--- src/rtl/qd_bus_pkg.sv ---
// Shared definitions for the serial-address SRAM bus: default widths,
// the cycle-counter width and the master FSM state encoding.
package qd_bus_pkg;

  localparam int QD_ADDR_W = 21;
  localparam int QD_DATA_W = 8;
  // Width of the per-state cycle counter; BIT_CYCLES and STROBE_CYCLES must fit.
  localparam int CNT_W     = 8;

  typedef enum logic [2:0] {
    ST_IDLE   = 3'd0,
    ST_SHIFT  = 3'd1,
    ST_INCR   = 3'd2,
    ST_STROBE = 3'd3,
    ST_SETTLE = 3'd4
  } state_t;

endpackage

--- src/rtl/addr_serializer.sv ---
// Parallel-to-serial address shifter. The address is loaded on the accepting
// edge and presented MSB first on o_si, each bit held for BIT_CYCLES cycles
// while i_en is high. o_last flags the final cycle of the final bit.
module addr_serializer
  import qd_bus_pkg::*;
#(
  parameter int ADDR_W     = QD_ADDR_W,
  parameter int BIT_CYCLES = 2
) (
  input  logic              i_clk,
  input  logic              i_rst,
  input  logic              i_load,
  input  logic [ADDR_W-1:0] i_addr,
  input  logic              i_en,
  output logic              o_si,
  output logic              o_last
);

  localparam int BIT_CW = $clog2(ADDR_W + 1);

  logic [ADDR_W-1:0] r_shreg;
  logic [CNT_W-1:0]  r_hold;
  logic [BIT_CW-1:0] r_bit;
  logic              w_hold_done;

  assign w_hold_done = (r_hold == CNT_W'(BIT_CYCLES - 1));

  // Load the address, then hold each bit for BIT_CYCLES cycles before shifting.
  always_ff @(posedge i_clk) begin
    if (i_rst) begin
      r_shreg <= '0;
      r_hold  <= '0;
      r_bit   <= '0;
    end else if (i_load) begin
      r_shreg <= i_addr;
      r_hold  <= '0;
      r_bit   <= '0;
    end else if (i_en) begin
      if (w_hold_done) begin
        r_shreg <= {r_shreg[ADDR_W-2:0], 1'b0};
        r_hold  <= '0;
        r_bit   <= r_bit + BIT_CW'(1);
      end else begin
        r_hold  <= r_hold + CNT_W'(1);
      end
    end
  end

  // The serial line idles low outside the shift window.
  assign o_si   = i_en & r_shreg[ADDR_W-1];
  assign o_last = i_en && w_hold_done && (r_bit == BIT_CW'(ADDR_W - 1));

endmodule

--- src/rtl/avr_sram_master.sv ---
// AVR-side initiator of the CPLD serial-address SRAM protocol. A command is
// taken when cmd_valid and cmd_ready are both high at a clock edge (cmd_ready
// is high only in IDLE); cmd_* are registered then and ignored afterwards.
// The address is either shifted in full or, when it directly follows the
// previously completed address without wrapping, reached by one increment
// pulse. A strobe phase and one settle cycle follow.
module avr_sram_master
  import qd_bus_pkg::*;
#(
  parameter int ADDR_W        = QD_ADDR_W,
  parameter int DATA_W        = QD_DATA_W,
  parameter int BIT_CYCLES    = 2,
  parameter int STROBE_CYCLES = 2
) (
  input  logic              avr_clk,
  input  logic              avr_reset,
  input  logic              cmd_valid,
  output logic              cmd_ready,
  input  logic              cmd_write,
  input  logic [ADDR_W-1:0] cmd_addr,
  input  logic [DATA_W-1:0] cmd_wdata,
  output logic              rsp_valid,
  output logic [DATA_W-1:0] rsp_rdata,
  output logic              busy,
  output logic              avr_si,
  output logic              avr_sreg_en_n,
  output logic              avr_counter_n,
  output logic              avr_we_n,
  output logic              avr_oe_n,
  output logic [DATA_W-1:0] avr_data_out,
  output logic              avr_data_oe,
  input  logic [DATA_W-1:0] avr_data_in,
  output state_t            dbg_state
);

  state_t            r_state;
  state_t            w_state_nxt;
  logic [CNT_W-1:0]  r_cnt;
  logic              r_write;
  logic [ADDR_W-1:0] r_addr;
  logic [DATA_W-1:0] r_wdata;
  logic [DATA_W-1:0] r_rdata;
  logic [ADDR_W-1:0] r_last_addr;
  logic              r_last_valid;

  logic              w_accept;
  logic              w_incr;
  logic              w_ser_last;
  logic              w_bit_done;
  logic              w_strobe_done;
  logic              w_drive;
  logic [ADDR_W-1:0] w_seq_addr;

  assign w_accept      = cmd_valid && (r_state == ST_IDLE);
  assign w_seq_addr    = r_last_addr + ADDR_W'(1);
  // Increment only for a strictly sequential address; all-ones to zero wraps
  // inside the CPLD counter, so it must be re-shifted.
  assign w_incr        = r_last_valid && (r_last_addr != '1) && (cmd_addr == w_seq_addr);
  assign w_bit_done    = (r_cnt == CNT_W'(BIT_CYCLES - 1));
  assign w_strobe_done = (r_cnt == CNT_W'(STROBE_CYCLES - 1));

  addr_serializer #(
    .ADDR_W     (ADDR_W),
    .BIT_CYCLES (BIT_CYCLES)
  ) u_ser (
    .i_clk  (avr_clk),
    .i_rst  (avr_reset),
    .i_load (w_accept && !w_incr),
    .i_addr (cmd_addr),
    .i_en   (r_state == ST_SHIFT),
    .o_si   (avr_si),
    .o_last (w_ser_last)
  );

  // Next-state selection; each phase ends on its own cycle budget.
  always_comb begin
    w_state_nxt = r_state;
    case (r_state)
      ST_IDLE:   if (w_accept) w_state_nxt = w_incr ? ST_INCR : ST_SHIFT;
      ST_SHIFT:  if (w_ser_last) w_state_nxt = ST_STROBE;
      ST_INCR:   if (w_bit_done) w_state_nxt = ST_STROBE;
      ST_STROBE: if (w_strobe_done) w_state_nxt = ST_SETTLE;
      ST_SETTLE: w_state_nxt = ST_IDLE;
      default:   w_state_nxt = ST_IDLE;
    endcase
  end

  // State register plus a cycle counter that restarts on every state change.
  always_ff @(posedge avr_clk) begin
    if (avr_reset) begin
      r_state <= ST_IDLE;
      r_cnt   <= '0;
    end else begin
      r_state <= w_state_nxt;
      r_cnt   <= (w_state_nxt != r_state) ? '0 : r_cnt + CNT_W'(1);
    end
  end

  // Command capture at acceptance; later cmd_* activity is ignored.
  always_ff @(posedge avr_clk) begin
    if (avr_reset) begin
      r_write <= 1'b0;
      r_addr  <= '0;
      r_wdata <= '0;
    end else if (w_accept) begin
      r_write <= cmd_write;
      r_addr  <= cmd_addr;
      r_wdata <= cmd_wdata;
    end
  end

  // Read data is sampled on the last low cycle of avr_oe_n and held until the next read.
  always_ff @(posedge avr_clk) begin
    if (avr_reset) begin
      r_rdata <= '0;
    end else if ((r_state == ST_STROBE) && !r_write && w_strobe_done) begin
      r_rdata <= avr_data_in;
    end
  end

  // Remember the completed address so a sequential follow-up can use INCR.
  always_ff @(posedge avr_clk) begin
    if (avr_reset) begin
      r_last_addr  <= '0;
      r_last_valid <= 1'b0;
    end else if (r_state == ST_SETTLE) begin
      r_last_addr  <= r_addr;
      r_last_valid <= 1'b1;
    end
  end

  // Outputs decode directly from the state, so the strobe exclusivity rules
  // follow from the states being mutually exclusive.
  assign w_drive       = r_write && ((r_state == ST_STROBE) || (r_state == ST_SETTLE));
  assign cmd_ready     = (r_state == ST_IDLE);
  assign busy          = (r_state != ST_IDLE);
  assign avr_sreg_en_n = (r_state != ST_SHIFT);
  assign avr_counter_n = (r_state != ST_INCR);
  assign avr_we_n      = !((r_state == ST_STROBE) && r_write);
  assign avr_oe_n      = !((r_state == ST_STROBE) && !r_write);
  assign avr_data_oe   = w_drive;
  assign avr_data_out  = w_drive ? r_wdata : '0;
  assign rsp_valid     = (r_state == ST_SETTLE) && !r_write;
  assign rsp_rdata     = r_rdata;
  assign dbg_state     = r_state;

endmodule

--- config.mk ---
export PLATFORM = asap7
export DESIGN_NAME = avr_sram_master
export DESIGN_NICKNAME = d
export VERILOG_FILES = /design/src/rtl/qd_bus_pkg.sv /design/src/rtl/addr_serializer.sv /design/src/rtl/avr_sram_master.sv
export SDC_FILE = /design/constraint.sdc
export NUM_CORES = 1
export LEC_CHECK = 0
export ABC_AREA = 1
export BUFFER_PORTS_ARGS = -buffer_cell BUFx2_ASAP7_75t_R
export CAP_MARGIN = 20
export CORE_ASPECT_RATIO = 1.25
export CORE_MARGIN = 1.2
export CORE_UTILIZATION = 40
export CORNER = BC
export DETAILED_ROUTE_END_ITERATION = 7
export GPL_TIMING_DRIVEN = 0
export HOLD_SLACK_MARGIN = 10.0
export PLACE_DENSITY = 0.61
export SETUP_SLACK_MARGIN = 50.0
export SYNTH_ARGS = -nofsm -noshare
export SYNTH_HDL_FRONTEND = slang
export SYNTH_HIERARCHICAL = 1
export SYNTH_MINIMUM_KEEP_SIZE = 0
export SYNTH_SLANG_ARGS = --single-unit
export TNS_END_PERCENT = 1
--- constraint.sdc ---
# times in ps, capacitances in fF
create_clock -name avr_clk -period 940 [get_ports avr_clk]
set_clock_uncertainty 5 [all_clocks]
set_input_delay 0 -clock avr_clk [delete_from_list [all_inputs] [get_ports avr_clk]]
set_output_delay 0 -clock avr_clk [all_outputs]
set_load 10 [all_outputs]
Word-level counts from Yosys, hierarchy flattened
Cells that the tools add are included.
Widths: inputs -> output; s select.
Cells by class
  equal/unequal tests: 12
  reduce and logical (&&, ||, !) cells: 24
  add/subtract/negate cells: 4
  mux-type cells: 11
  bitwise gates (word level): 1
Operator list (count)
  $mux 21: 3
  $add 21x1->21 const B: 1
  $eq 21x21->1: 1
  $ne 21x21->1 const B: 1
  $add 8x1->8 const B: 2
  $eq 8x1->1 const B: 2
  $mux 8: 2
  $mux 3: 4
  $pmux 3 s4: 1
  $logic_and 1x1->1: 11
  $eq 3x2->1 const B: 2
  $add 5x1->5 const B: 1
  $eq 5x5->1 const B: 1
  $logic_not 1->1: 4
  $reduce_and 2->1: 2
  $reduce_bool 2->1: 2
  $reduce_or 2->1: 2
  $eq 3x1->1 const B: 1
  $eq 3x3->1 const B: 1
  $logic_not 3->1: 1
  $ne 3x1->1 const B: 1
  $ne 3x2->1 const B: 1
  $ne 3x3->1: 1
  $reduce_bool 3->1: 1
  3 further kinds: 3
Storage, ports and cells
  logic and storage cells: 63
  register bits after elaboration: 105
  input port bits: 41
  output and inout bits: 28

Depth between registers and ports, before layout
Gate-level depths: netlist of the first run.
  depth after elaboration: 8
  depth in mapped cells: 18
  mapped depth without buffers: 15

Hierarchy
The synthesis of the first run kept the hierarchy.
By module, submodules not included
  avr_sram_master: cells an instance 516, times used 1, area each 65.639 um2, sequential area each 20.704 um2
  addr_serializer: cells an instance 261, times used 1, area each 30.633 um2, sequential area each 9.914 um2

Worst setup path after synthesis of the first run
OpenSTA, ideal clock, no wires.
  path type: flip-flop to flip-flop
  from: register r_last_addr[3]
  to: register u_ser.r_shreg[10]
  library setup time: 11.6 ps
  data required time: 923.4 ps
  path buffers: 2
  setup slack: 626.2 ps
  period minus slack after synthesis: 313.8 ps
  arrival time: 297.2 ps
  cell stages (with the launch flop): 17
  path through: DFFHQNx1 > NOR2x1 > NAND2x2 > NOR2x2 > XOR2x2 > NOR2x1 > NAND2x1 > NOR2x1 > NAND2x1 > NOR2x1 > AOI21x1 > BUFx4f > BUFx2 > NOR2x1 > AO21x1 > NAND2x1 > AOI21x1
On the way
  cells in the longest elaborated chain, start to end: 7
  elaborated cells on any way between the ends: 11
  those cells by class: 1 x add/sub; 2 x eq/ne; 1 x mux; 7 x reduce/logical
RTL lines
  start: declaration: RTL line avr_sram_master.sv:43  | logic [ADDR_W-1:0] r_last_addr;
  start signal: assignment: RTL line avr_sram_master.sv:127  | r_last_addr <= r_addr;
  $add 21x1->21 / $ne 21x21->1 (equally long branches): RTL line avr_sram_master.sv:55, avr_sram_master.sv:58
  $eq 21x21->1 / $logic_and 1x1->1 (equally long branches): RTL line avr_sram_master.sv:58  | assign w_incr = r_last_valid && (r_last_addr != '1) && (cmd_addr == w_seq_addr);
  $logic_and 1x1->1 (*): RTL line avr_sram_master.sv:58
  $logic_not 1->1 (*): RTL line avr_sram_master.sv:68  | .i_load (w_accept && !w_incr),
  $logic_and 1x1->1 (*): RTL line avr_sram_master.sv:68
  $reduce_bool 2->1 (no source line)
  $reduce_and 2->1 (no source line)
  end signal: assignment: RTL line addr_serializer.sv:35  | r_shreg <= i_addr;
  end signal: assignment: RTL line addr_serializer.sv:40  | r_shreg <= {r_shreg[ADDR_W-2:0], 1'b0};
  end: declaration: RTL line addr_serializer.sv:21  | logic [ADDR_W-1:0] r_shreg;
Every way passes the cells marked *; elsewhere a longest branch is shown, timed or not.
A chain may end at the register's enable or synchronous reset.

Worst setup path after layout of the first run
  from: register r_last_addr[3]
  to: register u_ser.r_shreg[4]
The elaborated chain is that of the path after synthesis.

==> results_tabular.tex, run 1 <==
\begin{tabular}{lr}
\hline
Metric & Value \\
\hline
\multicolumn{2}{l}{\textbf{Layout}} \\
\quad Net count of the finished layout & 1068 \\
\quad Final antenna diode count & 0 \\
\quad Area Growth Syn to Fin & 24.50\% \\
\quad Layout cell share with drive strength beyond 1 & 41.28\% \\
\quad Most frequent cells in the layout & 267 x BUFx2, 137 x NAND2x1, 105 x DFFHQNx1 \\
\quad Most common cell after layout, fill and taps aside & BUFx2 \\
\multicolumn{2}{l}{\textbf{Yosys}} \\
\quad Net count after synthesis & 818 \\
\quad Area share of xor/xnor cells in the synthesized design & 9.193\% \\
\quad Number of warnings printed during yosys synthesis & 33 \\
\quad Average cell area after synthesis & 0.1239 um\^{}2 \\
\quad FF+latch count, synth & 105 \\
\quad Share of flip-flops with an asynchronous set or reset after synthesis & 0\% \\
\quad Most used flip-flop cell after synthesis & DFFHQNx1 \\
\quad Synth cell types & 31 \\
\quad Combinational family with the most area after synthesis & simple AND/OR/NAND/NOR gates \\
\quad Summed instance area of the synthesized netlist & 96.27 um\^{}2 \\
\quad Post-Synthesis Cells & 777 \\
\quad Arithmetic-cell share of the synthesized area counting full adders, half adders and majority gates & 0\% \\
\quad Proportion of synthesized chip area in sequential cells & 31.80\% \\
\quad Simple-gate share of the synthesized area & 30.71\% \\
\quad Compound-Gate Fraction of Synth Area & 20.08\% \\
\multicolumn{2}{l}{\textbf{Timing}} \\
\quad Setup-failing EPs final & 0 \\
\quad Sum of negative setup slack & 0 ps \\
\quad Worst slew pin tran & 65.39 ps \\
\quad Minimum clock period & 350.7 ps \\
\quad Count of pins over their slew limit & 0 \\
\quad Max frequency & 2851 MHz \\
\quad Fraction of the cycle the final worst path needs & 37.31\% \\
\quad Worst hold-check slack & 11.86 ps \\
\quad Final-report hold violation count & 0 \\
\quad Unrepaired setup endpoints after global routing & false \\
\quad Relative slew margins & 79.57\% \\
\multicolumn{2}{l}{\textbf{Floorplanning}} \\
\quad Total Die Area & 321.4 um\^{}2 \\
\quad Initial cell density of the core & 40.94\% \\
\quad Die span in y & 19.75 um \\
\quad Top-Level Pins & 69 \\
\quad Row cnt & 63 \\
\quad Overall die width & 16.28 um \\
\quad Floorplan core area & 235.1 um\^{}2 \\
\multicolumn{2}{l}{\textbf{CTS}} \\
\quad Number of CTS-inserted buffers & 9 \\
\quad Post-CTS Resized & 0 \\
\quad Level count of the clock H-tree & 3 \\
\quad Post-CTS repair timing setup buffer count & 0 \\
\quad Clock Tree Buf Depth & 2 \\
\quad TritonCTS clock tree & done \\
\quad Clock latency reported for the late side of the worst-skew pair & 53 ps \\
\quad Reg clk slew, reported paths & 25 ps \\
\quad Library cell used as clock root buffer & BUFx4 \\
\quad Sink count of the clock tree & 105 \\
\multicolumn{2}{l}{\textbf{Placement}} \\
\quad Placer Congestion & 0.5394 \\
\quad Count of buffers from port buffering & 67 \\
\quad Detail Placement HPWL & 1.511 mm \\
\multicolumn{2}{l}{\textbf{Drt}} \\
\quad Initial drt markers & 122 \\
\quad Total iterations of the first detailed-routing run & 3 \\
\quad Number of remaining DRC errors & 0 \\
\quad Remaining number of nets flagged by the antenna check after routing & 0 \\
\quad Overall routed net length & 2.081 mm \\
\quad Wirelength per Cell & 1.797 um \\
\quad Via Count & 7107 \\
\quad Vias per std cell & 6.137 \\
\multicolumn{2}{l}{\textbf{Global route}} \\
\quad Pin count of the biggest net entering global routing & 18 \\
\quad Via count of the first global-routing pass & 6873 \\
\quad Leftover overflow at the end of global routing & 0 \\
\quad Global-route wire length before repair & 3.355 mm \\
\quad Global-route usage over all layers & 8.189\% \\
\multicolumn{2}{l}{\textbf{Power and ir drop}} \\
\quad VDD IR max & 0.001194 V \\
\quad Leakage power of the design & 74.09 nW \\
\quad Power density over the cells & 3308 nW/um\^{}2 \\
\multicolumn{2}{l}{\textbf{Worst setup path}} \\
\quad Data required time of the worst path & 983 ps \\
\quad Kind of capture point of the worst setup path & register \\
\quad Crit path kind & register to register \\
\quad Startpoint type of the worst setup path & register \\
\quad Arrival time of the worst setup path & 394 ps \\
\quad Highest net fanout along the worst path & 10 \\
\multicolumn{2}{l}{\textbf{Flow run}} \\
\quad Number of max-capacitance violations reported & 0 \\
\multicolumn{2}{l}{\textbf{Status}} \\
\quad Run status & complete, no violations \\
\multicolumn{2}{l}{\textbf{Hold path}} \\
\quad Type of the worst min-delay path & input port to register \\
\hline
\end{tabular}
[metrics by stage]
step	utilization (%)	instances	setup WS (ps)	area, um^2	total power, mW
finish	50.97	1158	589.3	119.9	0.3965
global route	50.97	1158	572.2	119.9	0.4078
CTS	50.97	1158	589.9	119.9	0.3976
detailed placement	44.58	970	595.6	104.8	0.2735
global placement	44.58	970	596.2	104.8	0.2735
floorplan	-	777	626.2	96.27	0.2595
[worst max-delay path: stages, from the launching register on]
cell and delay, ps:
DFFHQNx1 58, NOR2x1 28, NAND2x2 23, NOR2x2 20
XOR2x2 28, NOR2x1 9, NAND2x1 10, NOR2x1 9
NAND2x1 10, NOR2x1 11, AOI21x1 18, BUFx4f 22
BUFx2 30, NOR2x1 11, AO21x1 16, BUFx2 14
NAND2x1 10, AOI21x1 8
[cell usage after synthesis, types with 7 or more instances]
cell type,number,area share (%)
NAND2x2,13,2.0
NOR3x1,7,1.2
XNOR2x2,24,4.0
NAND3x1,13,2.2
OAI21x1,19,2.3
NOR2x2,7,1.1
BUFx2,27,2.0
NAND2x1,137,12
AO21x1,48,4.4
AOI21x1,57,6.9
XOR2x2,29,4.8
OA211x2,35,4.2
DFFHQNx1,105,32
AOI211x1,9,1.6
INVx1,98,4.5
AND3x1,16,1.5
NOR2x1,89,8.1
BUFx6f,7,1.1
AND2x2,13,1.2
[path summary, 6_finish.rpt]
check	slack [ps]	from	cells past startpoint	endpoint
worst max register to register	589	r_last_addr[3]	17	u_ser/r_shreg[4]
worst min-delay path	12	cmd_addr[13]	7	u_ser/r_shreg[13]
worst min register to register	31	r_addr[0]	1	r_addr[0]
worst max-delay path	589	r_last_addr[3]	17	u_ser/r_shreg[4]
[flip-flops by register name (all words and copies together), names as in the netlist]
register / cells
rsp_rdata: 8
r_cnt: 8
r_last_addr: 21
r_wdata: 8
r_write: 1
dbg_state: 3
u_ser/r_shreg: 21
r_last_valid: 1
r_addr: 21
u_ser/r_hold: 8
u_ser/r_bit: 5
[per-layer routing]
layer | wire, um | GRT usage (%)
M5 | 83 | 2.702
M7 | 0 | 0
M3 | 1109 | 18.07
M2 | 782 | 17.43
M6 | 0 | 0
M4 | 107 | 1.211
[power breakdown]
| group | switching [mW] | total (mW) | internal [mW] |
|---|---|---|---|
| Sequential | 0.00667 | 0.186 | 0.179 |
| Combinational | 0.0515 | 0.0988 | 0.0472 |
| Clock | 0.0612 | 0.112 | 0.0509 |
| Total | 0.119 | 0.396 | 0.277 |
[cell type report]
cell class	instances	area [um^2]
sequential	105	30.62
clock inverter	3	0.7144
timing repair buffer	239	17.42
inverter	100	4.418
clock buffer	13	1.779
multi-input combinational	533	57.75
fill	1262	115.3
buffer	39	3.485
tap	126	3.674
[kinds of logic (layout without fill, tap and decap cells)]
family	after synthesis	in the layout
compound gates	174	174
xor+xnor	55	55
buf+inv	139	394
simple gates	304	304
flops	105	105
[timing repair]
item,CTS,global route
hold buffers,172,0
hold endpoints to repair,105,0
endpoints found under the setup margin,0,0
No activity file was read; power rests on OpenSTA's default activity.
==> run 2, diff against run 1 <==
Clock period 940 ps to 330 ps, I/O delays scaled along.
==> run 2 against run 1 <==
Against the previous run:
- setup slack worse by 570 ps
- die area is the same
- non-clock buffer count is 26 higher
- total power increased to 2.9 times the previous value
- via count increased by 1.3%
- largest cell class unchanged
- wire length is 0.24% lower
- sequential power grew to 2.8 times the previous value
- first-iteration DRC count fell by 43%
- sequential share of layout area shrank 0.61 points
==> results_tabular.tex, run 2 (same netlist as run 1, synthesis figures left out) <==
\begin{tabular}{lr}
\hline
Metric & Value \\
\hline
\multicolumn{2}{l}{\textbf{Drt}} \\
\quad Via Count & 7200 \\
\quad Total iterations of the first detailed-routing run & 4 \\
\quad Initial drt markers & 70 \\
\quad Overall routed net length & 2.076 mm \\
\quad Number of remaining DRC errors & 0 \\
\quad Remaining number of nets flagged by the antenna check after routing & 0 \\
\quad Wirelength per Cell & 1.753 um \\
\quad Vias per std cell & 6.081 \\
\multicolumn{2}{l}{\textbf{Placement}} \\
\quad Worst setup slack before clock tree synthesis & 5.597 ps \\
\quad Placer Congestion & 0.5453 \\
\quad Detail Placement HPWL & 1.528 mm \\
\quad Post-Place Cell Area & 105.3 um\^{}2 \\
\quad Count of buffers from port buffering & 67 \\
\multicolumn{2}{l}{\textbf{Timing}} \\
\quad Minimum clock period & 306.6 ps \\
\quad Unrepaired setup endpoints after global routing & true \\
\quad Worst slew pin tran & 65.61 ps \\
\quad Count of pins over their slew limit & 0 \\
\quad Final-report hold violation count & 0 \\
\quad Post-route worst setup slack & 23.35 ps \\
\quad Relative slew margins & 79.50\% \\
\quad Fraction of the cycle the final worst path needs & 92.92\% \\
\quad Max frequency & 3261 MHz \\
\quad Sum of negative setup slack & 0 ps \\
\quad Setup-failing EPs final & 0 \\
\multicolumn{2}{l}{\textbf{Layout}} \\
\quad Final std cell area, no fill & 123.1 um\^{}2 \\
\quad Reg area & 30.69 um\^{}2 \\
\quad Net count of the finished layout & 1094 \\
\quad Fill cells & 1276 \\
\quad Most common cell after layout, fill and taps aside & BUFx2 \\
\quad Area Growth Syn to Fin & 27.85\% \\
\quad Largest registers & r\_addr: 21 flops, r\_last\_addr: 21 flops, u\_ser/r\_shreg: 21 flops \\
\quad Final antenna diode count & 0 \\
\quad Most frequent cells in the layout & 274 x BUFx2, 137 x NAND2x1, 100 x DFFHQNx1 \\
\quad Utilization after layout & 52.34\% \\
\quad Layout cell share with drive strength beyond 1 & 43.57\% \\
\quad Multi-input logic area & 57.93 um\^{}2 \\
\multicolumn{2}{l}{\textbf{Floorplanning}} \\
\quad Initial cell density of the core & 40.94\% \\
\quad Row cnt & 63 \\
\quad Floorplan core area & 235.1 um\^{}2 \\
\quad Total Die Area & 321.4 um\^{}2 \\
\quad Overall die width & 16.28 um \\
\quad Top-Level Pins & 69 \\
\quad Die span in y & 19.75 um \\
\multicolumn{2}{l}{\textbf{Global route}} \\
\quad Via count of the first global-routing pass & 7126 \\
\quad Pin count of the biggest net entering global routing & 20 \\
\quad Leftover overflow at the end of global routing & 0 \\
\quad Global-route usage over all layers & 8.209\% \\
\quad Global-route wire length before repair & 3.406 mm \\
\multicolumn{2}{l}{\textbf{Worst setup path}} \\
\quad Kind of capture point of the worst setup path & register \\
\quad Data required time of the worst path & 366 ps \\
\quad Crit path kind & register to register \\
\quad Startpoint type of the worst setup path & register \\
\quad Arrival time of the worst setup path & 343 ps \\
\quad Highest net fanout along the worst path & 10 \\
\quad Depth of the worst register-to-register path & 17 \\
\multicolumn{2}{l}{\textbf{CTS}} \\
\quad Library cell used as clock root buffer & BUFx4 \\
\quad Number of CTS-inserted buffers & 9 \\
\quad TritonCTS clock tree & done \\
\quad Clock latency reported for the late side of the worst-skew pair & 53 ps \\
\quad Reg clk slew, reported paths & 27 ps \\
\quad Level count of the clock H-tree & 3 \\
\quad Clock Tree Buf Depth & 2 \\
\quad Sink count of the clock tree & 105 \\
\multicolumn{2}{l}{\textbf{Power and ir drop}} \\
\quad VDD IR max & 0.003447 V \\
\quad Leakage power of the design & 78.00 nW \\
\quad Power density over the cells & 9336 nW/um\^{}2 \\
\multicolumn{2}{l}{\textbf{Flow run}} \\
\quad Number of max-capacitance violations reported & 0 \\
\multicolumn{2}{l}{\textbf{Hold path}} \\
\quad Worst hold stages & 7 \\
\quad Type of the worst min-delay path & input port to register \\
\multicolumn{2}{l}{\textbf{Status}} \\
\quad Run status & complete, no violations \\
\hline
\end{tabular}
==> run 2: cell types whose count changed in the layout (fill, tap and decap cells not counted), moves of 4 or more <==
cell | previous run | this run
DFFHQNx1 | 105 | 100
BUFx6f | 7 | 11
BUFx3 | 3 | 17
BUFx2 | 267 | 274
DFFHQNx2 | 0 | 5
==> run 2: power by group <==
| part | internal, mW | switching, mW | leakage, nW |
|---|---|---|---|
| Clock | 0.142 | 0.188 | 1.86 |
| Combinational | 0.141 | 0.149 | 58.7 |
| Sequential | 0.510 | 0.0188 | 17.4 |
| Total | 0.793 | 0.356 | 78.0 |
==> run 2: critical path, stage by stage, from the launching register on <==
cell and delay, ps:
DFFHQNx1 42, BUFx6f 17, NOR2x2 15, NAND2x2 16, NOR2x2 19, XOR2x2 29
NOR2x1 8, NAND2x1 10, NOR2x1 9, NAND2x1 11, NOR2x1 12, AOI21x1 14
BUFx6f 20, INVx1 10, OAI21x1 9, BUFx6f 18, NAND2x1 11, AOI21x1 9
==> run 2: layout make-up <==
type                            instances  area share, %
Clock buffer                           11          1.291
Tap cell                              126          2.985
Sequential cell                       105          24.93
Clock inverter                          5         0.9595
Buffer                                 39          3.210
Timing Repair Buffer                  265          15.96
Inverter                              100          3.601
Multi-Input combinational cell        533          47.06
==> run 2: routing by layer <==
metal  track usage [%]  vias to the layer above  routed length [um]
M6                   0                        0                   0
M7                   0                        -                   0
M1                   -                     3011                   -
M3               18.67                      239                1136
M5               2.273                        0                  68
M2               17.06                     3881                 775
M4               1.357                       69                  95
==> run 2: what timing repair did <==
item                                   in CTS  in global routing
endpoints found under the hold margin     105                  0
pin swaps                                   8                  1
setup buffers                              14                  0
setup endpoints to repair                  42                 43
hold buffers                              184                  0
gates resized for setup                     8                  1
==> run 2: through the flow <==
step                power (mW)  hold WS (ps)  instances
floorplan               0.7436        -2.168        777
global placement        0.7836         2.225        970
detailed placement      0.7839         2.601        970
CTS                      1.153         10.01       1184
global route             1.181         11.10       1184
finish                   1.149         11.51       1184
==> run 2: path summary, 6_finish.rpt <==
| kind | startpoint | endpoint | slack [ps] |
|---|---|---|---|
| worst max register to register | r_last_addr[1] | u_ser/r_shreg[13] | 23 |
| worst max-delay path | r_last_addr[1] | u_ser/r_shreg[13] | 23 |
| worst min register to register | r_addr[0] | r_addr[0] | 31 |
| worst min-delay path | cmd_addr[15] | u_ser/r_shreg[15] | 12 |
==> run 3, diff against run 2 <==
Settings changed: ABC_AREA 1 to unset, PLACE_DENSITY 0.61 to 0.62.
==> run 3 against run 2 <==
Against the previous run:
- combinational power is 41% lower
- critical path depth is 6 lower
- global-route usage is 0.30 points higher
- hold slack better by 0.92 ps
- register-to-register slack worse by 12 ps
- sequential share of layout area is 5.1 points higher
- maximum frequency is 3.8% lower
- cell area is 17% lower
- setup slack worse by 12 ps
- cell count is 18% lower
- first-iteration DRC count is 140% higher
- largest cell class unchanged
==> results_tabular.tex, run 3 <==
\begin{tabular}{lr}
\hline
Metric & Value \\
\hline
\multicolumn{2}{l}{\textbf{Timing}} \\
\quad Max frequency & 3138 MHz \\
\quad Minimum clock period & 318.7 ps \\
\quad Final-report hold violation count & 0 \\
\quad Worst slew pin tran & 46.20 ps \\
\quad Count of pins over their slew limit & 0 \\
\quad Sum of negative setup slack & 0 ps \\
\quad Setup-failing EPs final & 0 \\
\quad Fraction of the cycle the final worst path needs & 96.57\% \\
\quad Unrepaired setup endpoints after global routing & true \\
\quad Relative slew margins & 85.56\% \\
\multicolumn{2}{l}{\textbf{Drt}} \\
\quad Amount of wire on M4 after detailed routing & 143 um \\
\quad Overall routed net length & 1.864 mm \\
\quad Number of remaining DRC errors & 0 \\
\quad Routed M2 length & 688 um \\
\quad Top routing layer in use & M5 \\
\quad Via Count & 6317 \\
\quad Remaining number of nets flagged by the antenna check after routing & 0 \\
\quad Total iterations of the first detailed-routing run & 3 \\
\quad Vias per std cell & 6.533 \\
\quad DR WL M3 & 966 um \\
\quad Wirelength per Cell & 1.928 um \\
\quad Initial drt markers & 166 \\
\multicolumn{2}{l}{\textbf{Power and ir drop}} \\
\quad VDD IR max & 0.003331 V \\
\quad Leakage power of the design & 69.25 nW \\
\quad Power density over the cells & 10100 nW/um\^{}2 \\
\quad Sum of internal, switching and leakage power & 1.033 mW \\
\multicolumn{2}{l}{\textbf{Floorplanning}} \\
\quad Initial cell density of the core & 40.90\% \\
\quad Top-Level Pins & 69 \\
\quad Total Die Area & 261.7 um\^{}2 \\
\quad Floorplan core area & 185.3 um\^{}2 \\
\quad Overall die width & 14.71 um \\
\quad Row cnt & 56 \\
\quad Die span in y & 17.79 um \\
\multicolumn{2}{l}{\textbf{Global route}} \\
\quad Via count of the first global-routing pass & 5991 \\
\quad Global-route usage over all layers & 8.507\% \\
\quad Pin count of the biggest net entering global routing & 17 \\
\quad Global-route wire length before repair & 2.879 mm \\
\quad Leftover overflow at the end of global routing & 0 \\
\multicolumn{2}{l}{\textbf{Yosys}} \\
\quad Most used flip-flop cell after synthesis & DFFHQNx1 \\
\quad Net count after synthesis & 607 \\
\quad Commonest cells in the netlist & 105 x DFFHQNx1, 102 x NAND2x1, 61 x OA211x2 \\
\quad Share of the synthesized area in the top cell type & 40.39\% \\
\quad Number of warnings printed during yosys synthesis & 33 \\
\quad Library cell with the largest summed area after synthesis & DFFHQNx1 \\
\quad Main area contributors after synthesis & DFFHQNx1 40\%, NAND2x1 12\%, OA211x2 9.4\% \\
\quad FF+latch count, synth & 105 \\
\quad Average cell area after synthesis & 0.1339 um\^{}2 \\
\quad Proportion of synthesized chip area in sequential cells & 40.39\% \\
\quad Synth cell types & 36 \\
\quad Dominant cell by count in the synthesized netlist & DFFHQNx1 \\
\quad Post-Synthesis Cells & 566 \\
\quad Summed instance area of the synthesized netlist & 75.80 um\^{}2 \\
\quad Share of flip-flops with an asynchronous set or reset after synthesis & 0\% \\
\multicolumn{2}{l}{\textbf{CTS}} \\
\quad Sink count of the clock tree & 105 \\
\quad Library cell used as clock root buffer & BUFx4 \\
\quad Number of CTS-inserted buffers & 9 \\
\quad TritonCTS clock tree & done \\
\quad Clock Tree Buf Depth & 2 \\
\quad Clock latency reported for the late side of the worst-skew pair & 52 ps \\
\quad Level count of the clock H-tree & 3 \\
\quad Reg clk slew, reported paths & 24 ps \\
\multicolumn{2}{l}{\textbf{Flow run}} \\
\quad Number of max-capacitance violations reported & 0 \\
\multicolumn{2}{l}{\textbf{Layout}} \\
\quad Final antenna diode count & 0 \\
\quad Area Growth Syn to Fin & 34.95\% \\
\quad Final std cell area, no fill & 102.3 um\^{}2 \\
\quad Fill cells & 920 \\
\quad Most common cell after layout, fill and taps aside & BUFx2 \\
\quad Most frequent cells in the layout & 277 x BUFx2, 102 x NAND2x1, 101 x DFFHQNx1 \\
\quad Net count of the finished layout & 892 \\
\quad Largest registers & r\_addr: 21 flops, r\_last\_addr: 21 flops, u\_ser/r\_shreg: 21 flops \\
\quad Layout cell share with drive strength beyond 1 & 54.15\% \\
\multicolumn{2}{l}{\textbf{Worst setup path}} \\
\quad R2R setup slack & 11 ps \\
\quad Arrival time of the worst setup path & 356 ps \\
\quad Data required time of the worst path & 368 ps \\
\quad Highest net fanout along the worst path & 10 \\
\quad Kind of capture point of the worst setup path & register \\
\quad Worst flop-to-flop path startpoint & r\_last\_addr[1] \\
\quad Startpoint type of the worst setup path & register \\
\quad Crit path kind & register to register \\
\quad Depth of the worst register-to-register path & 11 \\
\quad Critical R2R Capture & u\_ser/r\_hold[1] \\
\multicolumn{2}{l}{\textbf{Hold path}} \\
\quad Worst hold stages & 6 \\
\quad Type of the worst min-delay path & input port to register \\
\quad End of the worst hold path & rsp\_rdata[6] \\
\quad Startpoint of the worst hold path & avr\_data\_in[6] \\
\multicolumn{2}{l}{\textbf{Placement}} \\
\quad Detail Placement HPWL & 1.211 mm \\
\quad Placer Congestion & 0.5371 \\
\quad Count of buffers from port buffering & 68 \\
\quad Post-Place Cell Area & 84.42 um\^{}2 \\
\multicolumn{2}{l}{\textbf{Status}} \\
\quad Run status & complete, no violations \\
\hline
\end{tabular}
[run 3: cell types whose count changed in the layout (fill, tap and decap cells not counted), moves of 9 or more]
cell	before	now
OAI21x1	19	10
OR2x2	1	13
NOR2x1	86	16
OA211x2	35	61
NAND3x1	13	1
INVx1	97	52
XNOR2x2	24	13
OR3x1	0	19
AO32x1	0	21
NAND2x2	13	0
AOI21x1	57	3
AO21x1	48	9
OR4x1	2	16
NAND2x1	137	102
[run 3: layout make-up]
| type | count | area, um^2 | area share [%] |
|---|---|---|---|
| inverters | 53 | 2.333 | 2.281 |
| flip-flops and latches | 105 | 30.68 | 29.99 |
| clock buffers | 14 | 2.172 | 2.124 |
| repair buffers | 273 | 20.30 | 19.84 |
| plain buffers | 37 | 3.893 | 3.806 |
| clock inverters | 1 | 0.1166 | 0.1140 |
| well taps | 112 | 3.266 | 3.193 |
| multi-input cells | 372 | 39.54 | 38.65 |
[run 3: repair_timing]
| item | CTS | global route |
|---|---|---|
| pin swaps | 6 | 1 |
| setup buffers | 16 | 0 |
| setup endpoints to repair | 36 | 36 |
| gates resized for setup | 11 | 0 |
| cloned | 4 | 0 |
| hold buffers | 158 | 28 |
| endpoints found under the hold margin | 75 | 19 |
[run 3: stage by stage]
| stage | util, % | hold slack [ps] | cells | worst slack (ps) |
|---|---|---|---|---|
| 6_report | 55.19 | 12.44 | 967 | 11.30 |
| 5_1_grt | 55.19 | 10.05 | 967 | 4.714 |
| 4_1_cts | 54.09 | -12.21 | 939 | 14.17 |
| 3_5_place_dp | 45.55 | 13.68 | 746 | -13.95 |
| 3_3_place_gp | 45.55 | 13.57 | 746 | -11.34 |
| 2_1_floorplan | - | -10.27 | 566 | 6.153 |
[run 3: layer usage]
layer	up-vias	GRT usage [%]
M5	0	2.465
M1	2525	-
M2	3403	18.33
M3	334	18.22
M4	55	2.214
M6	0	0
M7	-	0
[run 3: critical path, cell delays in order, from the launching register on]
cell	delay (ps)
DFFHQNx2	45
OR5x1	40
OR2x2	20
BUFx6f	15
OR4x1	26
XNOR2x2	21
AND5x1	29
AND4x2	30
NOR2x2	15
NOR2x2	22
BUFx6f	18
AND4x1	20
[run 3: where the power goes]
group | switching, mW | leakage (nW) | internal (mW)
Clock | 0.165 | 2.01 | 0.177
Sequential | 0.0172 | 17.3 | 0.501
Combinational | 0.0744 | 49.9 | 0.0978
Total | 0.257 | 69.3 | 0.776
[run 3: kinds of logic after synthesis]
kind of cell    Yosys count  synth area share [%]
compound gates          116                 17.62
xor+xnor                 36                 7.655
buf+inv                  90                 7.790
flops                   105                 40.39
simple gates            219                 26.54
[run 3: worst max-delay path by stage]
stage / startpoint / to / slack [ps] / depth (start not counted)
2_1_floorplan: r_last_addr[0] / u_ser/r_hold[1] / 6 / 11
4_1_cts: r_last_addr[6] / u_ser/r_hold[1] / 14 / 12
3_5_place_dp: r_last_addr[0] / u_ser/r_shreg[17] / -14 / 11
3_3_place_gp: r_last_addr[0] / u_ser/r_shreg[4] / -11 / 11
5_1_grt: r_last_addr[1] / u_ser/r_hold[1] / 5 / 11
6_report: r_last_addr[1] / u_ser/r_hold[1] / 11 / 11
